## src/rtl/seq_divider_pkg.sv

```systemverilog
// Shared definitions for the sequential restoring divider: state encoding and default width.
package seq_divider_pkg;
  localparam int DEF_WIDTH = 8;

  typedef enum logic [1:0] {
    ST_IDLE = 2'd0,
    ST_RUN  = 2'd1,
    ST_DONE = 2'd2
  } state_e;
endpackage

```

## src/rtl/cla_sub_slice.sv

```systemverilog
// 4-bit carry-lookahead subtract slice: d = a - b - bin, computed as a + ~b + ~bin.
module cla_sub_slice (
  input  logic [3:0] a_i,
  input  logic [3:0] b_i,
  input  logic       bin_i,
  output logic [3:0] d_o,
  output logic       bout_o
);
  logic [3:0] g, p;
  logic [4:0] c;

  // Carry-in of the adder form is the inverse of the incoming borrow.
  assign g    = a_i & ~b_i;
  assign p    = a_i ^ ~b_i;
  assign c[0] = ~bin_i;
  assign c[1] = g[0] | (p[0] & c[0]);
  assign c[2] = g[1] | (p[1] & g[0]) | (p[1] & p[0] & c[0]);
  assign c[3] = g[2] | (p[2] & g[1]) | (p[2] & p[1] & g[0]) | (p[2] & p[1] & p[0] & c[0]);
  assign c[4] = g[3] | (p[3] & g[2]) | (p[3] & p[2] & g[1]) | (p[3] & p[2] & p[1] & g[0])
              | (p[3] & p[2] & p[1] & p[0] & c[0]);

  assign d_o    = p ^ c[3:0];
  assign bout_o = ~c[4];
endmodule

```

## src/rtl/seq_divider.sv

```systemverilog
// Multi-cycle unsigned restoring divider, one quotient bit per clock, start/busy/done handshake.
module seq_divider
  import seq_divider_pkg::*;
#(
  parameter int WIDTH = DEF_WIDTH
) (
  input  logic             clk,
  input  logic             rst_n,
  input  logic             start,
  input  logic [WIDTH-1:0] dividend,
  input  logic [WIDTH-1:0] divisor,
  output logic             busy,
  output logic             done,
  output logic [WIDTH-1:0] quotient,
  output logic [WIDTH-1:0] remainder,
  output logic             div_by_zero
);
  localparam int CW  = (WIDTH > 1) ? $clog2(WIDTH) : 1;
  localparam int NSL = WIDTH / 4 + 1;
  localparam int PW  = 4 * NSL;

  state_e           state_q, state_d;
  logic [WIDTH-1:0] r_q, r_d;
  logic [WIDTH-1:0] q_q, q_d;
  logic [WIDTH-1:0] d_q, d_d;
  logic [CW-1:0]    cnt_q, cnt_d;
  logic [WIDTH-1:0] quo_q, quo_d;
  logic [WIDTH-1:0] rem_q, rem_d;
  logic             dbz_q, dbz_d;

  logic [WIDTH:0]   s;
  logic [PW-1:0]    a_ext, b_ext, diff_ext;
  logic [NSL:0]     bc;
  logic             borrow;

  // Trial subtraction S - {0,D} over WIDTH+1 bits, zero-padded to whole slices.
  assign s     = {r_q, q_q[WIDTH-1]};
  assign a_ext = PW'(s);
  assign b_ext = PW'(d_q);
  assign bc[0] = 1'b0;

  for (genvar i = 0; i < NSL; i++) begin : g_slice
    cla_sub_slice u_slice (
      .a_i   (a_ext[4*i +: 4]),
      .b_i   (b_ext[4*i +: 4]),
      .bin_i (bc[i]),
      .d_o   (diff_ext[4*i +: 4]),
      .bout_o(bc[i+1])
    );
  end

  // Above bit WIDTH the operands are zero, so every padded result bit replicates the borrow.
  assign borrow = &{diff_ext[PW-1:WIDTH], bc[NSL]};

  always_comb begin
    state_d = state_q;
    r_d     = r_q;
    q_d     = q_q;
    d_d     = d_q;
    cnt_d   = cnt_q;
    quo_d   = quo_q;
    rem_d   = rem_q;
    dbz_d   = dbz_q;
    case (state_q)
      ST_RUN: begin
        r_d   = borrow ? s[WIDTH-1:0] : diff_ext[WIDTH-1:0];
        q_d   = {q_q[WIDTH-2:0], ~borrow};
        cnt_d = cnt_q - 1'b1;
        if (cnt_q == '0) begin
          state_d = ST_DONE;
          quo_d   = q_d;
          rem_d   = r_d;
        end
      end
      default: begin
        state_d = ST_IDLE;
        if (start) begin
          q_d   = dividend;
          d_d   = divisor;
          r_d   = '0;
          cnt_d = CW'(WIDTH - 1);
          dbz_d = 1'b0;
          if (divisor == '0) begin
            state_d = ST_DONE;
            quo_d   = '1;
            rem_d   = dividend;
            dbz_d   = 1'b1;
          end else begin
            state_d = ST_RUN;
          end
        end
      end
    endcase
  end

  always_ff @(posedge clk or negedge rst_n) begin
    if (!rst_n) begin
      state_q <= ST_IDLE;
      r_q     <= '0;
      q_q     <= '0;
      d_q     <= '0;
      cnt_q   <= '0;
      quo_q   <= '0;
      rem_q   <= '0;
      dbz_q   <= 1'b0;
    end else begin
      state_q <= state_d;
      r_q     <= r_d;
      q_q     <= q_d;
      d_q     <= d_d;
      cnt_q   <= cnt_d;
      quo_q   <= quo_d;
      rem_q   <= rem_d;
      dbz_q   <= dbz_d;
    end
  end

  assign busy        = (state_q == ST_RUN);
  assign done        = (state_q == ST_DONE);
  assign quotient    = quo_q;
  assign remainder   = rem_q;
  assign div_by_zero = dbz_q;
endmodule

```

## config.mk

```make
export PLATFORM = ihp-sg13g2
export DESIGN_NAME = seq_divider
export DESIGN_NICKNAME = d
export VERILOG_FILES = /design/src/rtl/seq_divider_pkg.sv /design/src/rtl/cla_sub_slice.sv /design/src/rtl/seq_divider.sv
export SDC_FILE = /design/constraint.sdc
export NUM_CORES = 1
export LEC_CHECK = 0
export BUFFER_PORTS_ARGS = -buffer_cell sg13g2_buf_2
export CAP_MARGIN = 20
export CORE_ASPECT_RATIO = 1.2
export CORE_MARGIN = 20
export CORE_UTILIZATION = 46
export CTS_BUF_LIST = sg13g2_buf_8
export DETAILED_ROUTE_END_ITERATION = 10
export PLACE_DENSITY = 0.67
export SLEW_MARGIN = 25
export SYNTH_ARGS = -nofsm -noshare
export SYNTH_HDL_FRONTEND = slang
export SYNTH_SLANG_ARGS = --single-unit
```

## constraint.sdc

```tcl
create_clock -name clk -period 2.06 [get_ports clk]
set_clock_uncertainty 0.15 [all_clocks]
set_input_delay 0.206 -clock clk [delete_from_list [all_inputs] [get_ports clk]]
set_output_delay 0.206 -clock clk [all_outputs]
set_load 0.01 [all_outputs]
```

## ihp-sg13g2_excerpts/config.mk

```make
# Excerpt of ihp-sg13g2/config.mk
# A value set with ?= is a default, which the design's own settings replace.
export DONT_USE_CELLS += \
sg13g2_lgcp_1 \
sg13g2_sighold \
sg13g2_slgcp_1 \
sg13g2_dfrbp_2
export MIN_ROUTING_LAYER    ?= Metal2
export MAX_ROUTING_LAYER    ?= Metal5
```

## ihp-sg13g2_excerpts/tech.lef

```lef
# Excerpt of ihp-sg13g2/lef/sg13g2_tech.lef
LAYER Metal1
  TYPE ROUTING ;
  DIRECTION HORIZONTAL ;
  PITCH 0.42 ;
  WIDTH 0.16 ;
END Metal1
LAYER Metal2
  TYPE ROUTING ;
  DIRECTION VERTICAL ;
  PITCH 0.48 ;
  WIDTH 0.20 ;
END Metal2
LAYER Metal3
  TYPE ROUTING ;
  DIRECTION HORIZONTAL ;
  PITCH 0.42 ;
  WIDTH 0.20 ;
END Metal3
LAYER Metal4
  TYPE ROUTING ;
  DIRECTION VERTICAL ;
  PITCH 0.48 ;
  WIDTH 0.20 ;
END Metal4
LAYER Metal5
  TYPE ROUTING ;
  DIRECTION HORIZONTAL ;
  PITCH 0.42 ;
  WIDTH 0.20 ;
END Metal5
# Excerpt of ihp-sg13g2/lef/sg13g2_stdcell.lef
SITE CoreSite
  CLASS CORE ;
  SIZE 0.48 BY 3.78 ;
END CoreSite
```

## ihp-sg13g2_excerpts/setRC.tcl

```tcl
# Excerpt of ihp-sg13g2/setRC.tcl
# Resistance in kohm and capacitance in pF, per um of wire. Final timing uses extracted values instead.
set_layer_rc -layer Metal2 -resistance 2.53519E-03 -capacitance 1.69121E-04
set_layer_rc -layer Metal3 -resistance 1.54329E-03 -capacitance 1.82832E-04
set_layer_rc -layer Metal4 -resistance 6.31424E-04 -capacitance 1.66454E-04
set_layer_rc -layer Metal5 -resistance 6.84051E-04 -capacitance 8.57431E-05
set_wire_rc -signal -resistance 2.07259E-03 -capacitance 1.73072E-04
set_wire_rc -clock -resistance 2.48603E-03 -capacitance 1.44812E-04
```

## ihp-sg13g2_excerpts/cells.lib

```liberty
/* Excerpt of the cell library that the flow read, with its values unchanged. It holds, for a
   selection of cell families, the type with the most total area after synthesis. Some cells of the
   worst setup path after layout are included. Delay tables are given for some arcs of that path.
   Where several tables fit an arc's edges, the slowest sets its delay; tables that set no delay on
   this path are left out. The other tables are samples, cut to their first index points. Everything
   else is left out. */
/* ihp-sg13g2/lib/sg13g2_stdcell_typ_1p20V_25C.lib */
library (sg13g2_stdcell_typ_1p20V_25C) {
  delay_model : table_lookup;
  capacitive_load_unit (1,pf);
  leakage_power_unit : "1pW";
  time_unit : "1ns";
  voltage_unit : "1V";
  input_threshold_pct_fall : 50;
  input_threshold_pct_rise : 50;
  nom_temperature : 25;
  nom_voltage : 1.2;
  output_threshold_pct_fall : 50;
  output_threshold_pct_rise : 50;
  slew_lower_threshold_pct_fall : 20;
  slew_lower_threshold_pct_rise : 20;
  slew_upper_threshold_pct_fall : 80;
  slew_upper_threshold_pct_rise : 80;
  operating_conditions (sg13g2_stdcell_typ_1p20V_25C) {
    process : 1;
    temperature : 25;
    voltage : 1.2;
  }
  power_lut_template (POWER_7x7ds1) {
    variable_1 : input_transition_time;
    variable_2 : total_output_net_capacitance;
  }
  lu_table_template (TIMING_DELAY_7x7ds1) {
    variable_1 : input_net_transition;
    variable_2 : total_output_net_capacitance;
  }
  power_lut_template (passive_POWER_7x1ds1) {
    variable_1 : input_transition_time;
  }
  cell (sg13g2_a21oi_1) {
    area : 9.072;
    cell_leakage_power : 114.477;
    pin (Y) {
      direction : "output";
      function : "!((A1*A2)+B1)";
    }
    pin (A1) {
      direction : "input";
      capacitance : 0.00301392;
      rise_capacitance : 0.00298592;
      fall_capacitance : 0.00304192;
    }
    pin (A2) {
      direction : "input";
      capacitance : 0.00304949;
      rise_capacitance : 0.00309582;
      fall_capacitance : 0.00300316;
    }
    pin (B1) {
      direction : "input";
      capacitance : 0.00287829;
      rise_capacitance : 0.0029488;
      fall_capacitance : 0.00280779;
    }
  }
  cell (sg13g2_a22oi_1) {
    area : 10.8486;
    pin (Y) {
      direction : "output";
      function : "!((A1*A2)+(B1*B2))";
      timing () {
        related_pin : "A1";
        timing_sense : negative_unate;
        timing_type : combinational;
        when : "(A2 * B1)";
        cell_rise (TIMING_DELAY_7x7ds1) {
          index_1 ("0.0186, 0.0966, 0.174, 0.3294, 0.6408, 1.263, 2.5074");
          index_2 ("0.001, 0.0234, 0.039, 0.0648, 0.108, 0.18, 0.3");
          values ( \
            "0.0540753, 0.18555, 0.275741, 0.42466, 0.673304, 1.08868, 1.77972", \
            "0.082028, 0.218856, 0.30942, 0.458536, 0.708053, 1.12288, 1.8149", \
            "0.0986505, 0.246579, 0.337953, 0.48735, 0.737021, 1.15301, 1.84438", \
            "0.11957, 0.295256, 0.392474, 0.545019, 0.79541, 1.21098, 1.90293", \
            "0.143134, 0.372397, 0.485575, 0.65223, 0.911946, 1.33081, 2.02332", \
            "0.166266, 0.481339, 0.623826, 0.822824, 1.11447, 1.55669, 2.25885", \
            "0.194289, 0.6241, 0.817698, 1.07641, 1.43095, 1.94219, 2.70033" \
          );
        }
      }
    }
    pin (A1) {
      direction : "input";
      capacitance : 0.00310361;
      rise_capacitance : 0.00308057;
      fall_capacitance : 0.00312665;
    }
    pin (A2) {
      direction : "input";
      capacitance : 0.00309569;
      rise_capacitance : 0.00314706;
      fall_capacitance : 0.00304433;
    }
    pin (B1) {
      direction : "input";
      capacitance : 0.00303787;
      rise_capacitance : 0.00317505;
      fall_capacitance : 0.0029007;
    }
    pin (B2) {
      direction : "input";
      capacitance : 0.00301539;
      rise_capacitance : 0.00307879;
      fall_capacitance : 0.002952;
    }
  }
  cell (sg13g2_dfrbpq_1) {
    area : 48.9888;
    cell_leakage_power : 510.516;
    pin (Q) {
      direction : "output";
      function : "IQ";
      timing () {
        related_pin : "CLK";
        timing_sense : non_unate;
        timing_type : rising_edge;
        cell_fall (TIMING_DELAY_7x7ds1) {
          index_1 ("0.0186, 0.0966, 0.174, 0.3294, 0.6408, 1.263, 2.5074");
          index_2 ("0.001, 0.0234, 0.039, 0.0648, 0.108, 0.18, 0.3");
          values ( \
            "0.154285, 0.209118, 0.243731, 0.300859, 0.396453, 0.555453, 0.820278", \
            "0.191894, 0.246853, 0.281603, 0.338701, 0.434144, 0.593605, 0.857955", \
            "0.217177, 0.272107, 0.306819, 0.363899, 0.459339, 0.618299, 0.883161", \
            "0.253708, 0.308658, 0.343414, 0.400468, 0.495945, 0.654813, 0.919667", \
            "0.304544, 0.359502, 0.394272, 0.451322, 0.546755, 0.705678, 0.97054", \
            "0.373717, 0.428682, 0.463415, 0.520528, 0.615938, 0.774976, 1.03977", \
            "0.460282, 0.51517, 0.549932, 0.607023, 0.702482, 0.861511, 1.12629" \
          );
        }
      }
    }
    pin (CLK) {
      direction : "input";
      capacitance : 0.00276968;
      rise_capacitance : 0.00296935;
      fall_capacitance : 0.00253673;
      internal_power () {
        rise_power (passive_POWER_7x1ds1) {
          index_1 ("0.0186, 0.0966");
          values ( \
            "0.0110468, 0.0106605" \
          );
        }
      }
    }
    pin (D) {
      direction : "input";
      capacitance : 0.00141962;
      rise_capacitance : 0.00140953;
      fall_capacitance : 0.00142972;
    }
    pin (RESET_B) {
      direction : "input";
      capacitance : 0.00508666;
      rise_capacitance : 0.00509659;
      fall_capacitance : 0.00507838;
    }
    ff (IQ,IQN) {
      clear : "RESET_B'";
      clocked_on : "CLK";
      next_state : "D";
    }
  }
  cell (sg13g2_nand2b_1) {
    area : 9.072;
    cell_leakage_power : 128.618;
    pin (Y) {
      direction : "output";
      function : "!(!A_N*B)";
    }
    pin (A_N) {
      direction : "input";
      capacitance : 0.00224218;
      rise_capacitance : 0.0022721;
      fall_capacitance : 0.00221226;
    }
    pin (B) {
      direction : "input";
      capacitance : 0.00302537;
      rise_capacitance : 0.00314371;
      fall_capacitance : 0.00290704;
    }
  }
  cell (sg13g2_nor2_1) {
    area : 7.2576;
    cell_leakage_power : 82.9235;
    pin (Y) {
      direction : "output";
      function : "!(A+B)";
    }
    pin (A) {
      direction : "input";
      capacitance : 0.00304068;
      rise_capacitance : 0.00301218;
      fall_capacitance : 0.00306918;
    }
    pin (B) {
      direction : "input";
      capacitance : 0.00291906;
      rise_capacitance : 0.00299277;
      fall_capacitance : 0.00284534;
    }
  }
  cell (sg13g2_o21ai_1) {
    area : 9.072;
    cell_leakage_power : 126.64;
    pin (Y) {
      direction : "output";
      function : "!((A1+A2)*B1)";
      internal_power () {
        related_pin : "B1";
        rise_power (POWER_7x7ds1) {
          index_1 ("0.0186, 0.0966");
          index_2 ("0.001, 0.0234");
          values ( \
            "0.00172614, 0.00224959", \
            "0.00156982, 0.00200902" \
          );
        }
      }
    }
    pin (A1) {
      direction : "input";
      capacitance : 0.00337155;
      rise_capacitance : 0.00346418;
      fall_capacitance : 0.00327892;
    }
    pin (A2) {
      direction : "input";
      capacitance : 0.0033406;
      rise_capacitance : 0.00352754;
      fall_capacitance : 0.00315366;
    }
    pin (B1) {
      direction : "input";
      capacitance : 0.00320963;
      rise_capacitance : 0.00329962;
      fall_capacitance : 0.00311964;
    }
  }
}
```

# Word-level counts from Yosys, hierarchy flattened
# Index checks and enable logic that the tools add are counted.
# word_totals
register_bits	46
latch_bits	0
ramBits	0
romBits	0
output_inout_bits	19
wordCells	117
memories	0
# op_classes
addsub	1
mul	0
div	0
magnitude_cmp	0
n_eq_ne	3
shift	0
n_mux	20
bitwise	78
n_reduce_logical	7
# op_table
op	count
two-way mux 8 bit	13
AND 1 bit	41
OR 1 bit	24
XOR 4 bit	5
AND 4 bit	2
logical NOT 8 bit	1
two-way mux 2 bit	4
NOT 4 bit	2
two-way mux 3 bit	2
AND reduction 5 bit	1
NOT 1 -> 4 bit	1
nonzero test 2 bit	2
logical NOT 3 bit	1
NOT 1 bit	3
AND reduction 3 bit	1
subtractor 3 x 1 -> 3 bit (second input constant)	1
equality test 2 x 1 -> 1 bit (second input constant)	1
equality test 2 bit (second input constant)	1
inequality test 2 x 1 -> 1 bit (second input constant)	1
AND reduction 2 bit	1
two-way mux 1 bit	1

# Logic depth before layout (Yosys ltp)
# logic_depth
word_depth	16
mapped_depth	9

# By module
# Synthesis repeated with hierarchy kept, for this count alone.
# unflattened
hier_cells	346
area_unflattened_um2	5279.8
# by_module_without_submodules
mod	n_inst	cells_per_inst	area_each_um2
seq_divider	1	235	4147.7
cla_sub_slice	3	37	377.4

# Least setup slack after synthesis
# Ideal clock, no wire load.
# synth_path
path_kind	register to register
start	register d_q[5]
end	register rem_q[4] (netlist: remainder[4])
setup_time_ps	139
t_arrival_ps	1134
slack_ps	638
stages_incl_launch_ff	9
period_less_slack_ps	1422
path_cell_list	dfrbpq_1 -> xor2_1 -> or4_1 -> or3_1 -> a22oi_1 -> buf_4 -> nand2_2 -> xnor2_1 -> a221oi_1
# synth_between
elab_chain_cells	13
elab_cells_between_ends	25
# synth_rtl
element	line	text
start, declared	seq_divider.sv:25	logic [WIDTH-1:0] d_q, d_d;
start signal, assigned	seq_divider.sv:101	d_q <= '0;
start signal, assigned	seq_divider.sv:110	d_q <= d_d;
NOT 4 bit *	cla_sub_slice.sv:13, cla_sub_slice.sv:14	
AND 4 bit / XOR 4 bit (equally long branches)	cla_sub_slice.sv:13, cla_sub_slice.sv:14	
AND 1 bit, on equally long branches	cla_sub_slice.sv:19, cla_sub_slice.sv:20	
OR 1 bit (tied with other cells)	cla_sub_slice.sv:19	assign c[4] = g[3] | (p[3] & g[2]) | (p[3] & p[2] & g[1]) | (p[3] & p[2] & p[1] & g[0])
OR 1 bit / AND 1 bit (equally long branches)	cla_sub_slice.sv:19, cla_sub_slice.sv:20	
OR 1 bit *	cla_sub_slice.sv:20	| (p[3] & p[2] & p[1] & p[0] & c[0]);
AND 1 bit, on equally long branches	-	
OR 1 bit, on equally long branches	-	
XOR 4 bit / NOT 1 bit (equally long branches)	cla_sub_slice.sv:22, cla_sub_slice.sv:23	
AND reduction 5 bit *	seq_divider.sv:53	assign borrow = &{diff_ext[PW-1:WIDTH], bc[NSL]};
two-way mux 8 bit *	seq_divider.sv:66	r_d = borrow ? s[WIDTH-1:0] : diff_ext[WIDTH-1:0];
two-way mux 8 bit *	seq_divider.sv:69	if (cnt_q == '0) begin
two-way mux 8 bit *	seq_divider.sv:64	case (state_q)
end signal, assigned	seq_divider.sv:113	rem_q <= rem_d;
end, declared	seq_divider.sv:28	logic [WIDTH-1:0] rem_q, rem_d;
# Every way passes the cells marked *; elsewhere a longest branch is shown, timed or not. The select of a mux whose other input is x is not followed.
# A chain may end at the register's enable or synchronous reset.

# Worst setup path after layout
# Same ends and word-level chain as after synthesis.

# Use of the excerpt's cells after synthesis
# synth_cells_by_type
lib_cell	count	total_area_um2
dfrbpq_1	46	2253.5
o21ai_1	30	272.2
a21oi_1	23	208.7
nor2_1	25	181.4
nand2b_1	17	154.2
a22oi_1	6	65.1
types not in the excerpt (23)	122	1257.4
total	269	4392.4

# Slew, load and delay along the final worst setup path
# Extracted parasitics: loads include the wires, and delays are computed at the effective capacitance, not at the whole load.
# layout_path_start
path_kind	register to register
launch_clk_at_ns	0.1715
# layout_path_arcs
lib_cell	arc	edges	input_wire_delay_ns	in_slew_ns	fanout	load_cap_pF	arc_delay_ns
dfrbpq_1	CLK->Q	rise->fall	0.0000	0.0270	5	0.0255	0.2175
xor2_1	A->X	fall->fall	0.0007	0.0841	2	0.0098	0.1365
or4_1	B->X	fall->fall	0.0001	0.0848	2	0.0072	0.2281
or3_1	C->X	fall->fall	0.0000	0.0537	1	0.0065	0.1439
a22oi_1	A1->Y	fall->rise	0.0001	0.0438	7	0.0415	0.3004
nand2_2	A->Y	rise->fall	0.0006	0.3705	1	0.0057	0.0994
xnor2_1	B->Y	fall->fall	0.0000	0.0781	2	0.0101	0.1340
a221oi_1	A2->Y	fall->rise	0.0001	0.0780	1	0.0022	0.1527
# layout_capture
t_arrival_ns	1.5856
t_required_ns	1.9451
slack_ns	0.3594

==> results.py <==
metrics = {
    "detailed_routing": {
        "first_pass_iters": 4,
        "ant_nets": 0,
        "finalWirelength_um": 8580,
        "wl_metal4_um": 92,
        "via_count": 2011,
        "drtIter0Drc": 168,
        "routed-wl-metal3_um": 3630,
        "wl_metal2_um": 4870,
        "drt-vias-per-instance": 6.13,
        "drc": 0,
        "routedWlPerCell_um": 26.2,
    },
    "global_routing": {
        "grt_start_max_net_pins": 9,
        "grt-ovfl-total": 0,
        "grt_antenna_before_repair": 0,
        "grt_pass1_wl_um": 13700,
        "grt_pass1_vias": 2123,
        "grt_use_total": 0.0657,
    },
    "finish": {
        "fillerInstances": 499,
        "stdcell_area_um2": 5020,
        "mostFrequentLayoutCell": "dfrbpq_1",
        "layout.nets": 347,
        "area_growth_pct": 14.3,
        "final_cell_mix": "46 x dfrbpq_1, 37 x buf_2, 30 x o21ai_1, 25 x nor2_1, 24 x buf_1",
        "antenna_cells": 0,
        "layout-drive-gt1-share": 0.149,
    },
    "pwr": {
        "p_sw_w": 0.00123,
        "power.leakage_nw": 280,
        "fin_total_pwr_w": 0.00398,
        "pwr-share-comb": 0.361,
        "seqPwrFrac": 0.502,
        "internal_power_w": 0.00274,
        "p_per_area_nw_per_um2": 793,
        "p_clk_frac": 0.137,
        "p_sw_frac": 0.310,
        "peakVddDrop_mv": 6.92,
    },
    "setup_path": {
        "worstReg2RegEnd": "remainder[4]",
        "worstPathArrival_ps": 1590,
        "required_ps": 1950,
        "worstRegToRegCells": 7,
        "startpoint_type": "register",
        "reg2reg_from": "d_q[5]",
        "crit_type": "reg2reg",
        "path_max_fanout": 7,
        "r2r_slack_ps": 360,
        "cp-end-kind": "register",
    },
    "synth": {
        "yosys_register_bits": 46,
        "syn_avg_cell_area_um2": 16.3,
        "netlist_area_um2": 4390,
        "synth.distinct_cells": 29,
        "yosys_most_used_dff": "dfrbpq_1",
        "ys_warn_count": 1,
        "syn-num-nets": 288,
        "synthCells": 269,
        "synth-seq-area-share": 0.513,
    },
    "clock_tree": {
        "cts_setup_buffers": 0,
        "clock_sinks": 46,
        "cts.path.max_buffers": 2,
        "cts_resized": 0,
        "cts_tree": "done",
        "htreeDepth": 3,
        "cts-root-buf": "buf_8",
        "clkLatencyLatePin_ps": 170,
        "clkTransAtPathRegs_ps": 30,
        "postCtsHoldBufs": 0,
        "cts_inserted_buffers": 9,
    },
    "worst_hold_path": {
        "holdPathStages": 2,
        "worstHoldPathType": "in2reg",
        "hp-start": "divisor[3]",
        "hold_end": "d_q[3]",
    },
    "die": {
        "initial_core_util": 0.485,
        "dieArea_um2": 19000,
        "rows": 27,
        "n_tap_cell": 0,
        "dieWidth_um": 129,
        "coreArea_um2": 9060,
        "io-pin-count": 38,
        "die_y_um": 147,
    },
    "timing": {
        "drv_slew": 0,
        "slew_headroom": 0.852,
        "finalSetupTns_ps": 0,
        "period_share": 0.826,
        "worst_slack_ps": 359,
        "setup_viol": 0,
        "finalHoldViolCount": 0,
        "rsz0062_at_grt": "no",
        "layout_min_cycle_time_ps": 1700,
        "hold_slack_ps": 83.7,
        "drv_fanout": 0,
        "fmax_mhz": 588,
        "worst_pin_slew_ps": 371,
    },
    "placed_design": {
        "post-dp-hpwl_um": 6870,
        "placed_cell_area_um2": 4800,
        "place_worst_setup_slack_ps": 322,
        "port-buffer-count": 37,
        "place_congestion": 0.517,
    },
    "status": {
        "outcome": "finished, final reports clean",
    },
    "job": {
        "maxCapViolations": 0,
    },
}
sequential cells by signal (all words and copies together), names as in the netlist:
| register | flops |
|---|---|
| div_by_zero | 1 |
| r_q | 8 |
| q_q | 8 |
| state_q | 2 |
| cnt_q | 3 |
| d_q | 8 |
| quotient | 8 |
| remainder | 8 |
power by group through the flow:
stage | clock network, W | registers (W) | logic [W]
after floorplan | 0 | 0.00196 | 0.00104
final | 0.000544 | 0.00200 | 0.00144
after detailed placement | 0 | 0.00201 | 0.00143
after global placement | 0 | 0.00200 | 0.00141
after CTS | 0.000550 | 0.00200 | 0.00144
after global routing | 0.000581 | 0.00204 | 0.00160
cell type report:
| cell class | count | area [um2] | share of cell area |
|---|---|---|---|
| Clock inverter | 2 | 10.9 | 0.00217 |
| Inverter | 17 | 92.5 | 0.0184 |
| Multi-Input combinational cell | 193 | 1940 | 0.386 |
| Clock buffer | 9 | 212 | 0.0423 |
| Sequential cell | 46 | 2250 | 0.449 |
| Timing Repair Buffer | 61 | 510 | 0.102 |
synthesized netlist by cell type (5+ instances only):
| cell type | n | area [um2] |
|---|---|---|
| nand2b_1 | 17 | 154 |
| dfrbpq_1 | 46 | 2250 |
| mux2_1 | 7 | 127 |
| nor2b_1 | 9 | 81.6 |
| buf_1 | 9 | 65.3 |
| nand3_1 | 5 | 45.4 |
| a22oi_1 | 6 | 65.1 |
| nand2_1 | 19 | 138 |
| o21ai_1 | 30 | 272 |
| a21oi_1 | 23 | 209 |
| a221oi_1 | 7 | 102 |
| xnor2_1 | 8 | 116 |
| inv_1 | 17 | 92.5 |
| nor2_1 | 25 | 181 |
| nand3b_1 | 6 | 76.2 |
| nor3_1 | 6 | 54.4 |
kinds of logic (layout without fill, tap and decap cells):
kind of cell	Yosys count	in the layout	share of synthesized area
DFF	46	46	0.513
and+or+nand+nor	102	102	0.205
AOI/OAI and AO/OA	70	70	0.159
xor gates and xnor gates	12	12	0.0397
buffers and inverters	30	89	0.0454
muxes	9	9	0.0380
worst max path at each step:
stage,from,end,slack [ps],cells after the start
4_1_cts,d_q[5],remainder[1],330,7
6_report,d_q[5],remainder[4],360,7
5_1_grt,q_q[7],remainder[3],180,7
2_1_floorplan,d_q[5],remainder[4],640,8
3_5_place_dp,d_q[5],remainder[4],320,7
3_3_place_gp,d_q[5],remainder[4],350,7
layer usage:
metal,vias to the layer above,global-route usage,part of all wire
Metal1,1081,-,-
Metal2,910,0.170,0.57
Metal3,20,0.0995,0.42
Metal4,0,0,0.011
Metal5,-,0,0
worst max-delay path, stage by stage (launching register included):
cell      delay [ps]
dfrbpq_1         220
xor2_1           140
or4_1            230
or3_1            140
a22oi_1          300
nand2_2          100
xnor2_1          130
a221oi_1         150
through the flow:
step / cells / util
2_1_floorplan: 269 / -
3_3_place_gp: 317 / 0.529
3_5_place_dp: 317 / 0.529
4_1_cts: 328 / 0.554
5_1_grt: 328 / 0.554
6_report: 328 / 0.554
Power figures use the tool's default switching activity.
